$ cat src/rtl/fetch_queue.sv
// Prefetch instruction queue: issues in-order requests to a variable-latency
// instruction memory and buffers {instr, pc, err} for decode.
module fetch_queue #(
  parameter int unsigned      DW       = 16,
  parameter int unsigned      AW       = 16,
  parameter int unsigned      DEPTH    = 4,
  parameter logic [AW-1:0]    RESET_PC = '0,
  parameter int unsigned      INC      = 2
) (
  input  logic          clk,
  input  logic          rst,
  input  logic          halt,
  input  logic          redirect,
  input  logic [AW-1:0] redirect_pc,
  output logic          imem_req,
  output logic [AW-1:0] imem_addr,
  input  logic          imem_gnt,
  input  logic          imem_rvalid,
  input  logic [DW-1:0] imem_rdata,
  input  logic          imem_err,
  output logic          out_valid,
  input  logic          out_ready,
  output logic [DW-1:0] out_instr,
  output logic [AW-1:0] out_pc,
  output logic [AW-1:0] out_pc_next,
  output logic          out_err
);

  localparam int unsigned CW  = $clog2(DEPTH + 1);
  localparam int unsigned PW  = (DEPTH > 1) ? $clog2(DEPTH) : 1;
  // Stale responses can pile up across back-to-back redirects; sized for the
  // memory's own in-flight capacity rather than for DEPTH.
  localparam int unsigned DrW = 8;

  logic [AW-1:0]  r_fetch_pc;
  logic [CW-1:0]  r_count;
  logic [CW-1:0]  r_outstanding;
  logic [DrW-1:0] r_drop;
  logic [PW-1:0]  r_wptr;
  logic [PW-1:0]  r_rptr;
  logic [DW-1:0]  r_instr [DEPTH];
  logic [AW-1:0]  r_pc    [DEPTH];
  logic           r_err   [DEPTH];

  logic [CW:0]    w_credit_used;
  logic           w_gnt;
  logic           w_keep;
  logic           w_drop_rsp;
  logic           w_pop;
  logic [AW-1:0]  w_tail_pc;
  logic [AW-1:0]  w_fetch_pc_nxt;
  logic [CW-1:0]  w_count_nxt;
  logic [CW-1:0]  w_outstanding_nxt;
  logic [DrW-1:0] w_drop_nxt;
  logic [PW-1:0]  w_wptr_nxt;
  logic [PW-1:0]  w_rptr_nxt;

  // Credit covers both queued entries and live requests, so a kept response
  // always finds a free slot.
  assign w_credit_used = {1'b0, r_count} + {1'b0, r_outstanding};
  assign imem_req      = rst & ~halt & (w_credit_used < (CW + 1)'(DEPTH));
  assign imem_addr     = r_fetch_pc;

  assign w_gnt      = imem_req & imem_gnt;
  assign w_drop_rsp = imem_rvalid & (r_drop != '0);
  assign w_keep     = imem_rvalid & (r_drop == '0);
  assign w_pop      = (r_count != '0) & out_ready;
  // Oldest live request's PC: the one this response belongs to.
  assign w_tail_pc  = r_fetch_pc - (AW'(r_outstanding) * AW'(INC));

  always_comb begin
    w_fetch_pc_nxt    = r_fetch_pc;
    w_count_nxt       = r_count;
    w_outstanding_nxt = r_outstanding;
    w_drop_nxt        = r_drop;
    w_wptr_nxt        = r_wptr;
    w_rptr_nxt        = r_rptr;
    if (redirect) begin
      w_fetch_pc_nxt    = redirect_pc;
      w_count_nxt       = '0;
      w_outstanding_nxt = '0;
      w_wptr_nxt        = '0;
      w_rptr_nxt        = '0;
      w_drop_nxt        = r_drop + DrW'(r_outstanding) + DrW'(w_gnt) - DrW'(imem_rvalid);
    end else begin
      if (w_gnt) w_fetch_pc_nxt = r_fetch_pc + AW'(INC);
      w_outstanding_nxt = r_outstanding + CW'(w_gnt) - CW'(w_keep);
      if (w_drop_rsp) w_drop_nxt = r_drop - DrW'(1);
      if (w_keep) w_wptr_nxt = r_wptr + PW'(1);
      if (w_pop) w_rptr_nxt = r_rptr + PW'(1);
      w_count_nxt = r_count + CW'(w_keep) - CW'(w_pop);
    end
  end

  always_ff @(posedge clk or negedge rst) begin
    if (!rst) begin
      r_fetch_pc    <= RESET_PC;
      r_count       <= '0;
      r_outstanding <= '0;
      r_drop        <= '0;
      r_wptr        <= '0;
      r_rptr        <= '0;
    end else begin
      r_fetch_pc    <= w_fetch_pc_nxt;
      r_count       <= w_count_nxt;
      r_outstanding <= w_outstanding_nxt;
      r_drop        <= w_drop_nxt;
      r_wptr        <= w_wptr_nxt;
      r_rptr        <= w_rptr_nxt;
    end
  end

  always_ff @(posedge clk or negedge rst) begin
    if (!rst) begin
      for (int i = 0; i < int'(DEPTH); i++) begin
        r_instr[i] <= '0;
        r_pc[i]    <= RESET_PC;
        r_err[i]   <= 1'b0;
      end
    end else if (w_keep && !redirect) begin
      r_instr[r_wptr] <= imem_rdata;
      r_pc[r_wptr]    <= w_tail_pc;
      r_err[r_wptr]   <= imem_err;
    end
  end

  assign out_valid   = (r_count != '0);
  assign out_instr   = r_instr[r_rptr];
  assign out_pc      = r_pc[r_rptr];
  assign out_pc_next = r_pc[r_rptr] + AW'(INC);
  assign out_err     = out_valid & r_err[r_rptr];

endmodule

$ cat config.mk
export PLATFORM = asap7
export DESIGN_NAME = fetch_queue
export DESIGN_NICKNAME = d
export VERILOG_FILES = /design/src/rtl/fetch_queue.sv
export SDC_FILE = /design/constraint.sdc
export NUM_CORES = 1
export LEC_CHECK = 0
export BUFFER_PORTS_ARGS = -buffer_cell BUFx2_ASAP7_75t_R
export CAP_MARGIN = 20
export CORE_MARGIN = 1.2
export CORE_UTILIZATION = 35
export CORNER = TC
export DETAILED_ROUTE_END_ITERATION = 8
export PLACE_DENSITY = 0.62
export SLEW_MARGIN = 10
export SYNTH_ARGS = -nofsm -noshare
export SYNTH_HDL_FRONTEND = slang
export SYNTH_SLANG_ARGS = --single-unit
$ cat constraint.sdc
# times in ps, capacitances in fF
create_clock -name clk -period 790 [get_ports clk]
set_clock_uncertainty 15 [all_clocks]
set_input_delay 79 -clock clk [delete_from_list [all_inputs] [get_ports clk]]
set_output_delay 79 -clock clk [all_outputs]
set_load 5 [all_outputs]
$ cat asap7_excerpts/config.mk
# From asap7/config.mk (excerpt)
# The design's config.mk overrides what is set with ?=.
export DONT_USE_CELLS          = *x1p*_ASAP7* *xp*_ASAP7*
export DONT_USE_CELLS          += SDF* ICG*
export IO_PLACER_H             ?= M4
export IO_PLACER_V             ?= M5
export MIN_ROUTING_LAYER       ?= M2
export MIN_CLK_ROUTING_LAYER   ?= M4
export MAX_ROUTING_LAYER       ?= M7
$ cat asap7_excerpts/tech.lef
# From asap7/lef/asap7_tech_1x_201209.lef (excerpt)
LAYER M1
  TYPE ROUTING ;
  DIRECTION VERTICAL ;
  PITCH 0.036 ;
  WIDTH 0.018 ;
END M1
LAYER M2
  TYPE ROUTING ;
  DIRECTION HORIZONTAL ;
  WIDTH 0.018 ;
  PITCH 0.045 0.036 ;
END M2
LAYER M3
  TYPE ROUTING ;
  DIRECTION VERTICAL ;
  PITCH 0.036 ;
  WIDTH 0.018 ;
END M3
LAYER M4
  TYPE ROUTING ;
  DIRECTION HORIZONTAL ;
  PITCH 0.048 ;
  WIDTH 0.024 ;
END M4
LAYER M5
  TYPE ROUTING ;
  DIRECTION VERTICAL ;
  PITCH 0.048 ;
  WIDTH 0.024 ;
END M5
LAYER M6
  TYPE ROUTING ;
  DIRECTION HORIZONTAL ;
  PITCH 0.064 ;
  WIDTH 0.032 ;
END M6
LAYER M7
  TYPE ROUTING ;
  DIRECTION VERTICAL ;
  PITCH 0.064 ;
  WIDTH 0.032 ;
  TYPE ROUTING ;
  DIRECTION VERTICAL ;
END M7
# From asap7/lef/asap7sc7p5t_28_R_1x_220121a.lef (excerpt)
SITE asap7sc7p5t
  CLASS CORE ;
  SIZE 0.054 BY 0.270 ;
END asap7sc7p5t
$ cat asap7_excerpts/setRC.tcl
# From asap7/setRC.tcl (excerpt)
# Resistance in kohm and capacitance in fF, per um of wire. Final timing uses extracted values instead.
set_layer_rc -layer M2 -resistance 4.62311E-02 -capacitance 1.84542E-01
set_layer_rc -layer M3 -resistance 3.63251E-02 -capacitance 1.53955E-01
set_layer_rc -layer M4 -resistance 2.03083E-02 -capacitance 1.89434E-01
set_layer_rc -layer M5 -resistance 1.93005E-02 -capacitance 1.71593E-01
set_layer_rc -layer M6 -resistance 1.18619E-02 -capacitance 1.76146E-01
set_layer_rc -layer M7 -resistance 1.25311E-02 -capacitance 1.47030E-01
set_wire_rc -signal -resistance 3.23151E-02 -capacitance 1.73323E-01
set_wire_rc -clock -resistance 5.13971E-02 -capacitance 1.44549E-01
$ cat asap7_excerpts/cells.lib
/* Excerpt of the cell library that the flow read, with its values unchanged. Cells: for some kinds
   of gate, the type with the most instances after synthesis (run 1). It also covers part of the
   worst setup path after synthesis (run 1). Some of that path's arcs have their delay table, with
   only the index points near the path's slews and loads. Where several tables fit an arc's edges,
   the slowest sets its delay; tables that set no delay on this path are left out. Further tables
   are examples, with their first few index points only. All files have the units and conditions of
   the first. Other cells, attributes and tables are omitted. */
/* asap7/lib/NLDM/asap7sc7p5t_AO_RVT_TT_nldm_211120.lib.gz */
library (asap7sc7p5t_AO_RVT_TT_nldm_211120) {
  delay_model : table_lookup;
  capacitive_load_unit (1,ff);
  leakage_power_unit : "1pW";
  time_unit : "1ps";
  voltage_unit : "1V";
  nom_temperature : 25;
  nom_voltage : 0.7;
  operating_conditions (PVT_0P7V_25C) {
    process : 1;
    temperature : 25;
    voltage : 0.7;
  }
  cell (AO21x1_ASAP7_75t_R) {
    area : 0.08748;
    leakage_power () {
      value : 121.333;
    }
    pin (Y) {
      direction : output;
      function : "(A1 * A2) + (B)";
    }
    pin (A1) {
      direction : input;
      capacitance : 0.556025;
    }
    pin (A2) {
      direction : input;
      capacitance : 0.57002;
    }
    pin (B) {
      direction : input;
      capacitance : 0.570737;
    }
  }
}
/* asap7/lib/NLDM/asap7sc7p5t_INVBUF_RVT_TT_nldm_220122.lib.gz */
library (asap7sc7p5t_INVBUF_RVT_TT_nldm_211120) {
  lu_table_template (delay_template_7x7_x1) {
    variable_1 : input_net_transition;
    variable_2 : total_output_net_capacitance;
  }
  cell (BUFx2_ASAP7_75t_R) {
    area : 0.0729;
    pin (Y) {
      direction : output;
      function : "A";
      timing () {
        related_pin : "A";
        timing_sense : positive_unate;
        timing_type : combinational;
        cell_rise (delay_template_7x7_x1) {
          index_1 ("20, 40");
          index_2 ("5.76, 11.52");
          values ( \
            "31.5351, 43.0399", \
            "37.1229, 48.6769" \
          );
        }
      }
    }
    pin (A) {
      direction : input;
      capacitance : 0.534279;
    }
  }
  cell (INVx1_ASAP7_75t_R) {
    area : 0.04374;
    leakage_power () {
      value : 51.1588;
    }
    pin (Y) {
      direction : output;
      function : "!A";
      timing () {
        related_pin : "A";
        timing_sense : negative_unate;
        timing_type : combinational;
        cell_rise (delay_template_7x7_x1) {
          index_1 ("5, 10, 20, 40, 80");
          index_2 ("0.72, 1.44, 2.88");
          values ( \
            "6.90715, 9.84125, 15.5755", \
            "8.69936, 11.6159, 17.3129", \
            "11.5932, 15.2686, 21.1646", \
            "15.6899, 20.6986, 28.2361", \
            "21.0838, 28.1233, 38.7407" \
          );
        }
      }
    }
    pin (A) {
      direction : input;
      capacitance : 0.619928;
    }
  }
}
/* asap7/lib/NLDM/asap7sc7p5t_OA_RVT_TT_nldm_211120.lib.gz */
library (asap7sc7p5t_OA_RVT_TT_nldm_211120) {
  cell (OA21x2_ASAP7_75t_R) {
    area : 0.10206;
    leakage_power () {
      value : 177.822;
    }
    pin (Y) {
      direction : output;
      function : "(A1 * B) + (A2 * B)";
    }
    pin (A1) {
      direction : input;
      capacitance : 0.554684;
    }
    pin (A2) {
      direction : input;
      capacitance : 0.584891;
    }
    pin (B) {
      direction : input;
      capacitance : 0.572654;
    }
  }
}
/* asap7/lib/NLDM/asap7sc7p5t_SEQ_RVT_TT_nldm_220123.lib */
library (asap7sc7p5t_SEQ_RVT_TT_nldm_220123) {
  power_lut_template (passive_power_template_7x1) {
    variable_1 : input_transition_time;
  }
  cell (DFFASRHQNx1_ASAP7_75t_R) {
    area : 0.37908;
    leakage_power () {
      value : 288.555;
    }
    pin (QN) {
      direction : output;
      function : "IQN";
    }
    pin (CLK) {
      direction : input;
      capacitance : 0.462899;
      internal_power () {
        when : "(!D * !RESETN * !SETN * !QN)";
        rise_power (passive_power_template_7x1) {
          index_1 ("5, 10, 20");
          values ( \
            "0.267014, 0.264108, 0.259228" \
          );
        }
      }
    }
    pin (D) {
      direction : input;
      capacitance : 0.561679;
    }
    pin (RESETN) {
      direction : input;
      capacitance : 0.73979;
    }
    pin (SETN) {
      direction : input;
      capacitance : 1.07945;
    }
    ff (IQN,IQNN) {
      clear : "!SETN";
      clocked_on : "CLK";
      next_state : "!D";
      preset : "!RESETN";
    }
  }
}
/* asap7/lib/NLDM/asap7sc7p5t_SIMPLE_RVT_TT_nldm_211120.lib.gz */
library (asap7sc7p5t_SIMPLE_RVT_TT_nldm_211120) {
  lu_table_template (delay_template_7x7_x1) {
    variable_1 : input_net_transition;
    variable_2 : total_output_net_capacitance;
  }
  power_lut_template (power_template_7x7_x1) {
    variable_1 : input_transition_time;
    variable_2 : total_output_net_capacitance;
  }
  cell (AND4x1_ASAP7_75t_R) {
    area : 0.10206;
    pin (Y) {
      direction : output;
      function : "(A * B * C * D)";
      timing () {
        related_pin : "C";
        timing_sense : positive_unate;
        timing_type : combinational;
        cell_rise (delay_template_7x7_x1) {
          index_1 ("5, 10");
          index_2 ("1.44, 2.88");
          values ( \
            "33.2844, 40.2622", \
            "34.2981, 41.2794" \
          );
        }
      }
    }
    pin (A) {
      direction : input;
      capacitance : 0.59462;
    }
    pin (B) {
      direction : input;
      capacitance : 0.552521;
    }
    pin (C) {
      direction : input;
      capacitance : 0.549304;
    }
    pin (D) {
      direction : input;
      capacitance : 0.567779;
    }
  }
  cell (NAND2x1_ASAP7_75t_R) {
    area : 0.08748;
    leakage_power () {
      value : 91.2355;
    }
    pin (Y) {
      direction : output;
      function : "(!A) + (!B)";
      internal_power () {
        related_pin : "B";
        rise_power (power_template_7x7_x1) {
          index_1 ("5, 10");
          index_2 ("0.72, 1.44");
          values ( \
            "0.193895, 0.201608", \
            "0.186267, 0.19231" \
          );
        }
      }
    }
    pin (A) {
      direction : input;
      capacitance : 0.990183;
    }
    pin (B) {
      direction : input;
      capacitance : 0.990331;
    }
  }
  cell (OR3x1_ASAP7_75t_R) {
    area : 0.08748;
    pin (Y) {
      direction : output;
      function : "(A) + (B) + (C)";
      timing () {
        related_pin : "B";
        timing_sense : positive_unate;
        timing_type : combinational;
        cell_fall (delay_template_7x7_x1) {
          index_1 ("5, 10, 20");
          index_2 ("0.72, 1.44");
          values ( \
            "27.4302, 31.0292", \
            "28.5706, 32.1562", \
            "30.9661, 34.5532" \
          );
        }
      }
    }
    pin (A) {
      direction : input;
      capacitance : 0.591509;
    }
    pin (B) {
      direction : input;
      capacitance : 0.553062;
    }
    pin (C) {
      direction : input;
      capacitance : 0.553348;
    }
  }
  cell (XNOR2x2_ASAP7_75t_R) {
    area : 0.16038;
    pin (Y) {
      direction : output;
      function : "(A * B) + (!A * !B)";
      timing () {
        related_pin : "B";
        timing_sense : negative_unate;
        timing_type : combinational;
        when : "!A";
        cell_rise (delay_template_7x7_x1) {
          index_1 ("5, 10, 20, 40");
          index_2 ("1.44, 2.88");
          values ( \
            "28.2009, 31.5034", \
            "29.7374, 33.0178", \
            "32.7222, 36.0274", \
            "37.669, 40.9712" \
          );
        }
      }
    }
    pin (A) {
      direction : input;
      capacitance : 0.972655;
    }
    pin (B) {
      direction : input;
      capacitance : 0.940348;
    }
  }
}
## Word level (Yosys, flattened, before mapping)

Index checks and enable logic that the tools add are counted.

- Register bits after elaboration: 166
- Output and inout bits: 67
- Bits of input ports: 40
- Logic and storage cells: 82

- Magnitude comparators: 4
- Reduce and logical (&&, ||, !) cells: 10
- Muxes and demuxes: 26
- Bitwise gates (word level): 10
- Add/sub/neg operators: 14

Operators with widths:

| cell | count |
|---|---|
| $bwmux 64 | 2 |
| $mux 16 | 7 |
| $bmux 16 s2 | 2 |
| $add 16x2->16 const B | 2 |
| $demux 16 s2 | 1 |
| $mux 8 | 2 |
| $sub 16x4->16 | 1 |
| $add 8x1->8 | 1 |
| $add 8x3->8 | 1 |
| $logic_not 8->1 | 1 |
| $mux 2 | 4 |
| $reduce_bool 2->1 | 4 |
| $reduce_bool 8->1 | 1 |
| $sub 8x1->8 | 1 |
| $sub 8x1->8 const B | 1 |
| $and 1x1->1 | 7 |
| $add 3x1->3 | 2 |
| $ge 3x3->1 const B | 2 |
| $mux 3 | 2 |
| $not 2->3 | 2 |
| $sub 3x1->3 | 2 |
| $add 2x1->2 const B | 2 |
| $add 3x3->4 | 1 |
| $bwmux 4 | 1 |
| 9 further kinds | 12 |

## Longest topological paths before layout

Gate-level depths: netlist (run 1).

- Depth in word-level cells: 7
- Gate-level depth with buffers: 13
- Mapped depth without buffers: 12

## Worst setup path before layout (run 1)

No wires, ideal clock.

- Kind: input-to-reg
- Start: input halt
- End: register r_drop[4]
- Setup time: 18.8 ps
- Buffers on the path: 1
- Arrival: 468.4 ps
- Data required time: 756.2 ps
- Stages: 13
- Slack: 287.8 ps
- Cell sequence: INVx1 > AND4x1 > AND3x1 > BUFx2 > FAx1 > INVx1 > FAx1 > AND2x2 > OA211x2 > OR4x1 > AND3x1 > OR3x1 > XNOR2x2

- Word-level cells in the longest chain between the ends: 7

Ends and longest elaborated chain:

| what | line | RTL |
|---|---|---|
| start: declaration | 12 | `input logic halt,` |
| $not 1->1 | 61 | `assign imem_req = rst & ~halt & (w_credit_used < (CW + 1)'(DEPTH));` |
| $and 1x1->1 (2 in series) | 61 |  |
| $and 1x1->1 | 64 | `assign w_gnt = imem_req & imem_gnt;` |
| $add 8x1->8 | 84 | `w_drop_nxt = r_drop + DrW'(r_outstanding) + DrW'(w_gnt) - DrW'(imem_rvalid);` |
| $sub 8x1->8 | 84 |  |
| $mux 8 | 78 | `if (redirect) begin` |
| end signal: assignment | 107 | `r_drop <= w_drop_nxt;` |
| end: declaration | 38 | `logic [DrW-1:0] r_drop;` |

No other way between the ends.
A chain may end at the register's enable or synchronous reset.

## Worst setup path after layout (run 1)

- Start: register r_rptr[0]
- End: output out_pc_next[13]

- Word-level cells in the longest chain between the ends: 5

Ends and longest elaborated chain:

| what | line | RTL |
|---|---|---|
| start: declaration | 40 | `logic [PW-1:0] r_rptr;` |
| start signal: assignment | 109 | `r_rptr <= w_rptr_nxt;` |
| $not 2->3 (not written as such) | 130 | `assign out_pc_next = r_pc[r_rptr] + AW'(INC);` |
| $bmux 16 s2 | 130 |  |
| $mux 16 (not written as such) (2 in series) | 130 |  |
| $add 16x2->16 | 130 |  |
| end: declaration | 25 | `output logic [AW-1:0] out_pc_next,` |

No other way between the ends. The select of a mux whose other input is x is not followed.

## The excerpt's cells in the synthesized netlist (run 1)

Instances and area:

| cell type | count | area (um^2) |
|---|---|---|
| DFFASRHQNx1 | 166 | 62.927 |
| NAND2x1 | 151 | 13.209 |
| OA21x2 | 108 | 11.022 |
| AO21x1 | 78 | 6.823 |
| INVx1 | 74 | 3.237 |
| BUFx2 | 59 | 4.301 |
| XNOR2x2 | 43 | 6.896 |
| AND4x1 | 10 | 1.021 |
| OR3x1 | 5 | 0.437 |
| types not in the excerpt (25) | 308 | 33.067 |
| all cells | 1002 | 142.942 |

## Slew, load and delay along the worst setup path after synthesis (run 1)

No wires, ideal clock.

- Kind: input-to-reg
- Input arrival: 79.0 ps

Arc by arc:

| cell type | timing arc | transitions | input transition (ps) | fanout | load capacitance (fF) | cell delay (ps) |
|---|---|---|---|---|---|---|
| INVx1 | A->Y | fall->rise | 0.0 | 1 | 0.55 | 4.4 |
| AND4x1 | C->Y | rise->rise | 6.2 | 4 | 1.97 | 36.1 |
| AND3x1 | B->Y | rise->rise | 26.1 | 5 | 3.07 | 38.6 |
| BUFx2 | A->Y | rise->rise | 32.6 | 10 | 7.35 | 38.2 |
| FAx1 | CI->CON | rise->fall | 36.0 | 3 | 1.60 | 29.3 |
| INVx1 | A->Y | fall->rise | 36.9 | 1 | 1.49 | 20.1 |
| FAx1 | CI->CON | rise->fall | 23.0 | 4 | 2.53 | 30.6 |
| AND2x2 | B->Y | fall->fall | 44.7 | 2 | 1.04 | 31.0 |
| OA211x2 | A2->Y | fall->fall | 9.8 | 1 | 0.57 | 30.4 |
| OR4x1 | D->Y | fall->fall | 12.9 | 4 | 3.27 | 50.4 |
| AND3x1 | C->Y | fall->fall | 31.2 | 1 | 0.55 | 22.9 |
| OR3x1 | B->Y | fall->fall | 7.9 | 1 | 0.84 | 28.7 |
| XNOR2x2 | B->Y | fall->rise | 12.8 | 1 | 0.56 | 28.6 |

- Arrival: 468.4 ps
- Data required time: 756.2 ps
- Slack: 287.8 ps

==> results.md, run 1 <==
* DR iter-0 viols at 222
* Post-synthesis sequential element count at between 150 and 200
* Leak at between 100 and 150 nW
* Final setup TNS at 0 ps
* Status: finished, final reports clean
* Row cnt at between 70 and 80
* Setup crit start kind: register
* Largest net degree at the start of global routing at 92
* Multi-input gate area at roughly 70 um^2
* Clk sink count at 166
* Final Hold Viols at 0
* Fillers at 1988
* Clock root cell: BUFx4
* Worst-path clk slew at between 15 and 20 ps
* Vias at 9383
* CP max FO at 26
* Slew Limit Fails at 0
* Final setup violation count at 0
* RSZ-0062 raised after global routing: no
* Slew margin rel. at 0.2220
* CTS tree: done
* Vias in the first global route at 8762
* Final core utilization at 0.4036
* # DRC at 0
* M2 wire length at 1.287 mm
* Worst slew pin tran at between 200 and 250 ps
* Later-pin clock latency in the skew report at 90 ps
* M4 Wirelength at around 200 um
* Critical path class: reg -> out
* Share of layout cells above drive strength 1 at 0.3712
* Critical R2R Capture: r_drop[4]$_DFFE_PN0P_
* MaxCap Viol Count at 0
* Maximum vdd drop at roughly 3.9 mV
* FMAX at between 1000 and 1500 MHz
* WP data required at 696 ps
* Total power at 1.243 mW
* Vias per cell at between 6 and 7
* First-pass GRT wire length at ~4.6 mm
* DPL Wire Length at 1.917 mm
* Worst Hold Depth at 2
* Core box area at 402.4 um^2
* Final antenna-violating net count at 0
* Post-CTS Setup Inserts at 0
* Reg2Reg Depth at 11
* Setup slack, reg-to-reg at 238 ps
* WHS Endpoint: r_instr[50]$_DFFE_PN0P_
* Routability cong. at 0.5253
* CP Data Arrival Time at 582 ps
* # diodes at 0
* Worst-case clock buffer depth at 2
* Crit Reg-Reg Startpoint: r_outstanding[1]$_DFF_PN0_
* Hold Crit Class: in -> reg
* Hold Startpoint: imem_rdata[2]
* GRT overflow at 0
* Crit. End Element: primary output
* Hold slack final at 6.810 ps
* Post-Syn Area at 142.9 um^2
* Die Wd at 22.61 um
* Synthesis-to-layout area growth at 13.63%
* DRT Wirelength at 2.921 mm
* Total Routing Usage GR at 0.07020
* Die height at 22.61 um
* Nets at 1284
* Io pins at 107
* Gate Count Post-Synth at 1002
* Distinct cells, synth at 34
* H-Tree Depth at 4
* Final min period at 675.7 ps
* Port Buffer Count at roughly 110
* DR WL/cell at 2.089 um
* TritonCTS buffer count at 17
* Reg area at 62.93 um^2
* Syn Area/Cell at around 0.14 um^2
* Die area at 511.2 um^2
* WL M3 at 1.373 mm
* Initial core utilization at 0.3552
* Most frequent cells in the layout: 166 x DFFASRHQNx1, 166 x TIEHIx1, 151 x NAND2x1
* Yosys warning count at 1
* Seq/Total Area, Yosys at 0.4402
* Drt pass-1 iters at 4
* P per Cell Area at ~7700 mW/mm^2
* Period utilisation layout at 0.8553
-- cell type report --
cell class                 count  share of cell area
multi-input combinational    676              0.4280
sequential                   166              0.3874
timing repair buffer         135             0.06212
tie                          166             0.04470
tap                          148             0.02657
clock buffer                  21             0.02522
inverter                      76             0.02065
clock inverter                10            0.005296
-- registers in the layout, summed over array words and instances, names as in the netlist --
signal	count
r_drop	8
r_pc	64
r_instr	64
imem_addr	16
r_count	3
r_outstanding	3
r_err	4
r_rptr	2
r_wptr	2
-- cell families after synthesis --
logic type / Yosys count / share of synthesized area
AO/OA/AOI/OAI: 270 / 0.1957
XOR/XNOR: 58 / 0.06538
adder cells (fa/ha/maj): 8 / 0.01040
buffers and inverters: 159 / 0.07313
flip-flops: 166 / 0.4402
other: 1 / 0.0003060
AND/OR/NAND/NOR: 340 / 0.2148
-- report_power, final --
group | internal [mW] | switching, mW | total, mW
combinational | 0.311 | 0.400 | 0.711
sequential | 0.272 | 0.0510 | 0.323
clock | 0.112 | 0.0977 | 0.210
total | 0.695 | 0.548 | 1.24
-- stage by stage --
| stage | area, um^2 | setup WS [ps] | instances |
|---|---|---|---|
| 3_5_place_dp | 156.2 | 194.2 | 1349 |
| 5_1_grt | 162.4 | 82.69 | 1398 |
| 6_report | 162.4 | 114.3 | 1398 |
| 3_3_place_gp | 156.2 | 199.0 | 1349 |
| 2_1_floorplan | 150.2 | 287.8 | 1167 |
| 4_1_cts | 161.5 | 104.5 | 1386 |
-- worst max-delay path, cell delays in order, from the launching register on --
cell	delay [ps]
DFFASRHQNx1	145
INVx2	112
OAI21x1	30
AO21x1	34
AND4x1	61
AND3x1	45
XOR2x1	24
BUFx2	29
-- Yosys cell counts, drive strengths merged --
cell type  count  area (um^2)
AND2          46        4.024
AND3          29        2.537
AND4          10        1.021
AND5           5       0.5832
AO21          78        6.823
AO211          1       0.2333
AO32           1       0.1166
AOI21          7       0.8165
BUF           83        7.100
DFFASRHQN    166        62.93
FA             6        1.225
INV           76        3.353
MAJ            2       0.2624
NAND2        151        13.21
NAND3          3       0.4811
NOR2          44        3.849
NOR3           5       0.8019
OA21         108        11.02
OA211         45        5.249
OA222          2       0.3499
OA31           1       0.2187
OAI21         27        3.149
OR2           36        3.149
OR3            5       0.4374
OR4            6       0.6124
TIEHI          1      0.04374
XNOR2         43        6.896
XOR2          15        2.449
-- metal layers --
| layer | track usage | vias to the layer above | share of wire |
|---|---|---|---|
| M1 | - | 3563 | - |
| M7 | 0 | - | 0 |
| M5 | 0.01618 | 0 | 0.021 |
| M6 | 0 | 0 | 0 |
| M2 | 0.1756 | 5363 | 0.44 |
| M4 | 0.01902 | 69 | 0.068 |
| M3 | 0.1335 | 388 | 0.47 |
-- repair_timing --
item,4_1_cts,5_1_grt
hold buffers,6,12
gates resized for setup,0,0
endpoints found under the hold margin,26,28
-- how the worst max path moves through the flow --
| stage | to | cells after the start | start |
|---|---|---|---|
| floorplan | r_drop[4]$_DFFE_PN0P_ | 13 | halt |
| global placement | r_drop[4]$_DFFE_PN0P_ | 12 | rst |
| detailed placement | r_drop[4]$_DFFE_PN0P_ | 12 | rst |
| CTS | out_pc_next[13] | 7 | r_rptr[0]$_DFFE_PN0P_ |
| global route | out_pc_next[13] | 7 | r_rptr[0]$_DFFE_PN0P_ |
| finish | out_pc_next[13] | 7 | r_rptr[0]$_DFFE_PN0P_ |
Note: power is estimated with default switching activity, not from simulation.
==> inputs of run 2 (changes only) <==
--- a/config.mk
+++ b/config.mk
@@ -10,6 +10,7 @@
 export CORE_MARGIN = 1.2
 export CORE_UTILIZATION = 35
 export CORNER = TC
+export CTS_BUF_LIST = BUFx2_ASAP7_75t_R
 export DETAILED_ROUTE_END_ITERATION = 8
 export PLACE_DENSITY = 0.62
 export SLEW_MARGIN = 10
==> run 2 against run 1 <==
  * First-iteration DRC count decreased by 4.1%
  * Combinational power about the same
  * Non-clock buffer count up 26
  * Die area unchanged
  * Sequential power hardly changed
  * Core utilization shrank 0.18 points
  * Fmax down 1.6%
  * Total power shrank 7.2%
  * Critical path type unchanged
==> results.md, run 2 (same netlist as run 1, synthesis figures left out) <==
* Hold Startpoint: imem_rdata[8] (was imem_rdata[2])
* Placed cell count at 1349 (unchanged)
* Period utilisation layout at 0.8690 (was 0.8553)
* Worst-path clk slew at 46 ps (was 17 ps)
* Final min period at 686.5 ps (was 675.7 ps)
* Worst slew pin tran at 233.7 ps (was 249.0 ps)
* Drt pass-1 iters at 4 (unchanged)
* Final antenna-violating net count at 0 (unchanged)
* Crit Reg-Reg Startpoint: r_outstanding[1]$_DFF_PN0_ (unchanged)
* Status: finished, final reports clean (unchanged)
* Slowest stage cell, crit path: DFFASRHQNx1 (unchanged)
* Vias in the first global route at 8910 (was 8762)
* Largest net degree at the start of global routing at 92 (unchanged)
* Delay-heaviest family, CP: flip-flops (unchanged)
* Initial core utilization at 0.3552 (unchanged)
* Total Routing Usage GR at 0.07072 (was 0.07020)
* Critical path class: reg -> out (unchanged)
* First-pass GRT wire length at 4.659 mm (was 4.619 mm)
* RSZ-0062 raised after global routing: no (unchanged)
* Hold Crit Class: in -> reg (unchanged)
* Setup crit start kind: register (unchanged)
* DR iter-0 viols at 213 (was 222)
* FMAX at 1457 MHz (was 1480 MHz)
* DR WL/cell at 2.067 um (was 2.089 um)
* Fillers at 1984 (was 1988)
* Share of layout cells above drive strength 1 at 0.3840 (was 0.3712)
* Most frequent cells in the layout: 166 x BUFx2, 166 x DFFASRHQNx1, 166 x TIEHIx1 (was 166 x DFFASRHQNx1, 166 x TIEHIx1, 151 x NAND2x1)
* Later-pin clock latency in the skew report at 90 ps (about the same)
* Setup crit start: r_rptr[0]$_DFFE_PN0P_ (unchanged)
* Clock root cell: BUFx2 (was BUFx4)
* Worst-case clock buffer depth at 2 (unchanged)
* Row cnt at 74 (unchanged)
* Hold slack final at 10.43 ps (was 6.810 ps)
* Io pins at 107 (unchanged)
* Post-CTS Setup Inserts at 0 (unchanged)
* Slew Limit Fails at 0 (unchanged)
* MaxCap Viol Count at 0 (unchanged)
* Vias at 9469 (was 9383)
* H-Tree Depth at 4 (unchanged)
* P per Cell Area at 7134 mW/mm^2 (was 7655 mW/mm^2)
* Routability cong. at 0.5253 (unchanged)
* Setup slack, reg-to-reg at 240 ps (was 238 ps)
* Die height at 22.61 um (unchanged)
* Worst path cell trace: INVx2, OAI21x1, AO21x1, AND4x1, AND3x1, XOR2x1, BUFx2 (unchanged)
* Crit. End Element: primary output (unchanged)
* Vias per cell at 6.650 (was 6.712)
* DPL Wire Length at 1.917 mm (unchanged)
* GRT overflow at 0 (unchanged)
* CTS tree: done (unchanged)
* Final setup TNS at 0 ps (unchanged)
* Die area at 511.2 um^2 (unchanged)
* Final setup violation count at 0 (unchanged)
* Synthesis-to-layout area growth at 13.12% (was 13.63%)
* Post-DP Area at 156.2 um^2 (unchanged)
* CP bufs+invs at 2 (unchanged)
* # diodes at 0 (unchanged)
* Core box area at 402.4 um^2 (unchanged)
* Nets at 1310 (was 1284)
* Final Hold Viols at 0 (unchanged)
* CP Data Arrival Time at 593 ps (was 582 ps)
* Post-Layout Cell Count at 1424 (was 1398)
* CP max stage delay at 151 ps (was 145 ps)
* Clk sink count at 166 (unchanged)
* DRT Wirelength at 2.944 mm (was 2.921 mm)
* Die Wd at 22.61 um (unchanged)
* WP data required at 696 ps (about the same)
* Leak at 120.2 nW (was 123.1 nW)
* Maximum vdd drop at 4.144 mV (was 3.864 mV)
* CP max FO at 26 (unchanged)
* Final Cell Area at 161.7 um^2 (was 162.4 um^2)
* # DRC at 0 (unchanged)
* Port Buffer Count at 106 (unchanged)
* TritonCTS buffer count at 17 (unchanged)
* Final core utilization at 0.4018 (was 0.4036)
* Slew margin rel. at 0.2696 (was 0.2220)
-- run 2: cell count changes in the layout (fill, tap and decap cells not counted) --
| cell | before | now |
|---|---|---|
| BUFx2 | 123 | 166 |
| BUFx4 | 2 | 1 |
| INVx2 | 2 | 6 |
| BUFx10 | 17 | 0 |
| BUFx8 | 3 | 0 |
-- run 2: worst paths after layout --
kind                                            to  cells past startpoint
setup / recovery                   out_pc_next[13]                      7
hold / removal             r_instr[56]$_DFFE_PN0P_                      3
setup reg to reg             r_drop[4]$_DFFE_PN0P_                     11
hold reg to reg            r_instr[46]$_DFFE_PN0P_                      2
max in group asynchronous   r_instr[7]$_DFFE_PN0P_                      3
min in group asynchronous    r_drop[2]$_DFFE_PN0P_                      3
-- run 2: what timing repair did --
item | 4_1_cts | 5_1_grt
endpoints found under the setup margin | 0 | 0
gates resized for setup | 0 | 0
endpoints found under the hold margin | 107 | 21
hold buffers | 35 | 9
-- run 2: through the flow --
step,setup slack [ps],power [mW]
2_1_floorplan,287.8,0.9308
3_3_place_gp,199.0,1.044
3_5_place_dp,194.2,1.047
4_1_cts,91.39,1.166
5_1_grt,68.13,1.202
6_report,103.5,1.154
-- run 2: power by group --
part	switching [mW]	internal (mW)	leakage [nW]
clock network	0.0914	0.0291	2.36
registers	0.0510	0.269	32.1
logic	0.400	0.313	85.7
total	0.543	0.611	120
-- run 2: layout make-up --
cell class	instances	area (um^2)	share of cell area
multi-input cells	676	69.52	0.4299
flip-flops and latches	166	62.93	0.3892
repair buffers	161	11.98	0.07412
tie cells	166	7.261	0.04491
well taps	148	4.316	0.02669
inverters	76	3.353	0.02074
clock buffers	17	1.239	0.007665
clock inverters	14	1.094	0.006763
-- run 2: layer usage --
metal  global-route usage  wire length, um
M2                 0.1761             1285
M3                 0.1364             1396
M7                      0                0
M4                0.01955              204
M5                0.01429               58
M6                      0                0
-- run 2: worst reg2reg max path: cells and delay by family, from the launching register on --
family,cells,stage delay [ps]
buffers and inverters,1,25
xor gates and xnor gates,1,29
adders and majority gates,3,127
and+or+nand+nor,5,211
DFF,1,97
AOI/OAI and AO/OA,1,31
==> inputs of run 3 (changes only) <==
--- a/config.mk
+++ b/config.mk
@@ -13,6 +13,7 @@
 export CTS_BUF_LIST = BUFx2_ASAP7_75t_R
 export DETAILED_ROUTE_END_ITERATION = 8
 export PLACE_DENSITY = 0.62
+export RECOVER_POWER = 100
 export SLEW_MARGIN = 10
 export SYNTH_ARGS = -nofsm -noshare
 export SYNTH_HDL_FRONTEND = slang
==> run 3 against run 2 <==
  * The flow now finishes with violations (max-slew violations)
  * Combinational power hardly changed
  * Final area is 0.12% lower
  * Worst setup slack better by 2.8 ps
  * Worst hold slack better by 0.15 ps
  * Core utilization hardly changed
  * Die area stayed put
  * Fmax is 0.41% higher
  * Global-route usage stayed put
  * Critical path depth stayed put
  * Clock power hardly changed
  * Cell count stayed put
  * Critical endpoint unchanged
==> results.md, run 3 (same netlist as run 1, synthesis figures left out) <==
* Commonest non-fill, non-tap cell in the layout: BUFx2
* Drt pass-1 iters at 4 (unchanged)
* Core box area at 402.4 um^2 (unchanged)
* P per Cell Area at 7145 mW/mm^2 (was 7134 mW/mm^2)
* Worst Hold Depth at 3 (unchanged)
* Initial core utilization at 0.3552 (unchanged)
* Post-CTS Setup Inserts at 0 (unchanged)
* Vias at 9482 (was 9469)
* Later-pin clock latency in the skew report at 90 ps (about the same)
* Worst-case clock buffer depth at 2 (unchanged)
* Io pins at 107 (unchanged)
* CTS tree: done (unchanged)
* Failing checks: max-slew violations
* DRT Wirelength at 2.945 mm (was 2.944 mm)
* Row cnt at 74 (unchanged)
* Fillers at 1988 (was 1984)
* Critical path class: reg -> out (unchanged)
* Delay-heaviest family, CP: flip-flops (unchanged)
* Slowest stage cell, crit path: DFFASRHQNx1 (unchanged)
* Slew margin rel. at -0.4510 (was 0.2696)
* Reg2Reg Depth at 12 (was 11)
* Final Hold Viols at 0 (unchanged)
* WP data required at 696 ps (about the same)
* Resized cells post-CTS at 0 (unchanged)
* Maximum vdd drop at 4.145 mV (was 4.144 mV)
* Status: complete, but fails checks (was finished, final reports clean)
* H-Tree Depth at 4 (unchanged)
* WHS Endpoint: r_instr[56]$_DFFE_PN0P_ (unchanged)
* # DRC at 0 (unchanged)
* Hold slack final at 10.58 ps (was 10.43 ps)
* TritonCTS buffer count at 17 (unchanged)
* DR iter-0 viols at 221 (was 213)
* DR WL/cell at 2.068 um (was 2.067 um)
* Final setup violation count at 0 (unchanged)
* Vias per cell at 6.659 (was 6.650)
* Slew Limit Fails at 265 (was 0)
* Worst path cell trace: INVx2, OAI21x1, AO21x1, AND4x1, AND3x1, XOR2x1, BUFx2 (unchanged)
* RSZ-0062 raised after global routing: no (unchanged)
* Setup crit start kind: register (unchanged)
* DPL Wire Length at 1.917 mm (unchanged)
* Critical R2R Capture: r_drop[4]$_DFFE_PN0P_ (unchanged)
* Worst slew pin tran at 464.3 ps (was 233.7 ps)
* M4 Wirelength at 207 um (was 204 um)
* Crit. End Element: primary output (unchanged)
* Die Wd at 22.61 um (unchanged)
* Total power at 1.154 mW (about the same)
* WL M3 at 1.397 mm (was 1.396 mm)
* MaxCap Viol Count at 0 (unchanged)
* Final setup TNS at 0 ps (unchanged)
* Clock root cell: BUFx2 (unchanged)
* Setup slack, reg-to-reg at 240 ps (about the same)
* Crit Reg-Reg Startpoint: r_count[0]$_DFF_PN0_ (was r_outstanding[1]$_DFF_PN0_)
* CP max stage delay at 152 ps (was 151 ps)
* CP max FO at 26 (unchanged)
* # diodes at 0 (unchanged)
* GRT overflow at 0 (unchanged)
* Largest net degree at the start of global routing at 92 (unchanged)
* Die height at 22.61 um (unchanged)
* Synthesis-to-layout area growth at 12.98% (was 13.12%)
* Final min period at 683.7 ps (was 686.5 ps)
* Routability cong. at 0.5253 (unchanged)
* Hold Startpoint: imem_rdata[8] (unchanged)
* First-pass GRT wire length at 4.659 mm (unchanged)
* Period utilisation layout at 0.8655 (was 0.8690)
* Clk sink count at 166 (unchanged)
* Total Routing Usage GR at 0.07072 (unchanged)
* Die area at 511.2 um^2 (unchanged)
* Share of layout cells above drive strength 1 at 0.3840 (unchanged)
* CP bufs+invs at 2 (unchanged)
* Nets at 1310 (unchanged)
* Final antenna-violating net count at 0 (unchanged)
* CP Data Arrival Time at 590 ps (was 593 ps)
* Hold Crit Class: in -> reg (unchanged)
* Worst-path clk slew at 46 ps (about the same)
* Leak at 119.6 nW (was 120.2 nW)
* Most frequent cells in the layout: 175 x BUFx2, 166 x DFFASRHQNx1, 166 x TIEHIx1 (was 166 x BUFx2, 166 x DFFASRHQNx1, 166 x TIEHIx1)
* Vias in the first global route at 8910 (unchanged)
* Port Buffer Count at 106 (unchanged)
* M2 wire length at 1.283 mm (was 1.285 mm)
* Final core utilization at 0.4013 (was 0.4018)
* FMAX at 1463 MHz (was 1457 MHz)
run 3: cell count changes in the layout (fill, tap and decap cells not counted):
cell / change
BUFx6f: -1
BUFx3: -8
BUFx2: +9
run 3: tightest hold or removal path, cell delays in order:
cell    delay (ps)
BUFx2           15
BUFx2           21
AO21x1          21
run 3: repair_timing:
item,CTS,global route
hold buffers,35,9
endpoints found under the hold margin,107,21
endpoints found under the setup margin,0,0
run 3: stage by stage:
stage | cell area [um^2] | setup slack, ps | std cells
floorplan | 150.2 | 287.8 | 1167
global placement | 156.2 | 199.0 | 1349
detailed placement | 156.2 | 194.2 | 1349
CTS | 161.0 | 91.39 | 1415
global route | 161.5 | 69.38 | 1424
finish | 161.5 | 106.3 | 1424
run 3: where the power goes:
group,switching [mW],leakage [nW],internal [mW]
clock network,0.0913,2.36,0.0291
registers,0.0510,32.1,0.269
logic,0.400,85.1,0.313
run 3: layout make-up:
class	count	area, um^2	share of cell area
tie	166	7.261	0.04496
multi-input combinational	676	69.52	0.4304
tap	148	4.316	0.02672
sequential	166	62.93	0.3896
timing repair buffer	161	11.80	0.07303
inverter	76	3.353	0.02076
clock buffer	17	1.239	0.007674
clock inverter	14	1.094	0.006771
run 3: routing by layer:
layer | GRT usage | part of all wire
M7 | 0 | 0
M2 | 0.1761 | 0.44
M5 | 0.01429 | 0.020
M6 | 0 | 0
M3 | 0.1364 | 0.47
M4 | 0.01955 | 0.070
run 3: worst max-delay path by stage:
stage | startpoint | endpoint | slack, ps | cells after the start
2_1_floorplan | halt | r_drop[4]$_DFFE_PN0P_ | 288 | 13
3_3_place_gp | rst | r_drop[4]$_DFFE_PN0P_ | 199 | 12
3_5_place_dp | rst | r_drop[4]$_DFFE_PN0P_ | 194 | 12
4_1_cts | r_rptr[0]$_DFFE_PN0P_ | out_pc_next[13] | 91 | 7
5_1_grt | r_rptr[0]$_DFFE_PN0P_ | out_pc_next[13] | 69 | 7
6_report | r_rptr[0]$_DFFE_PN0P_ | out_pc_next[13] | 106 | 7
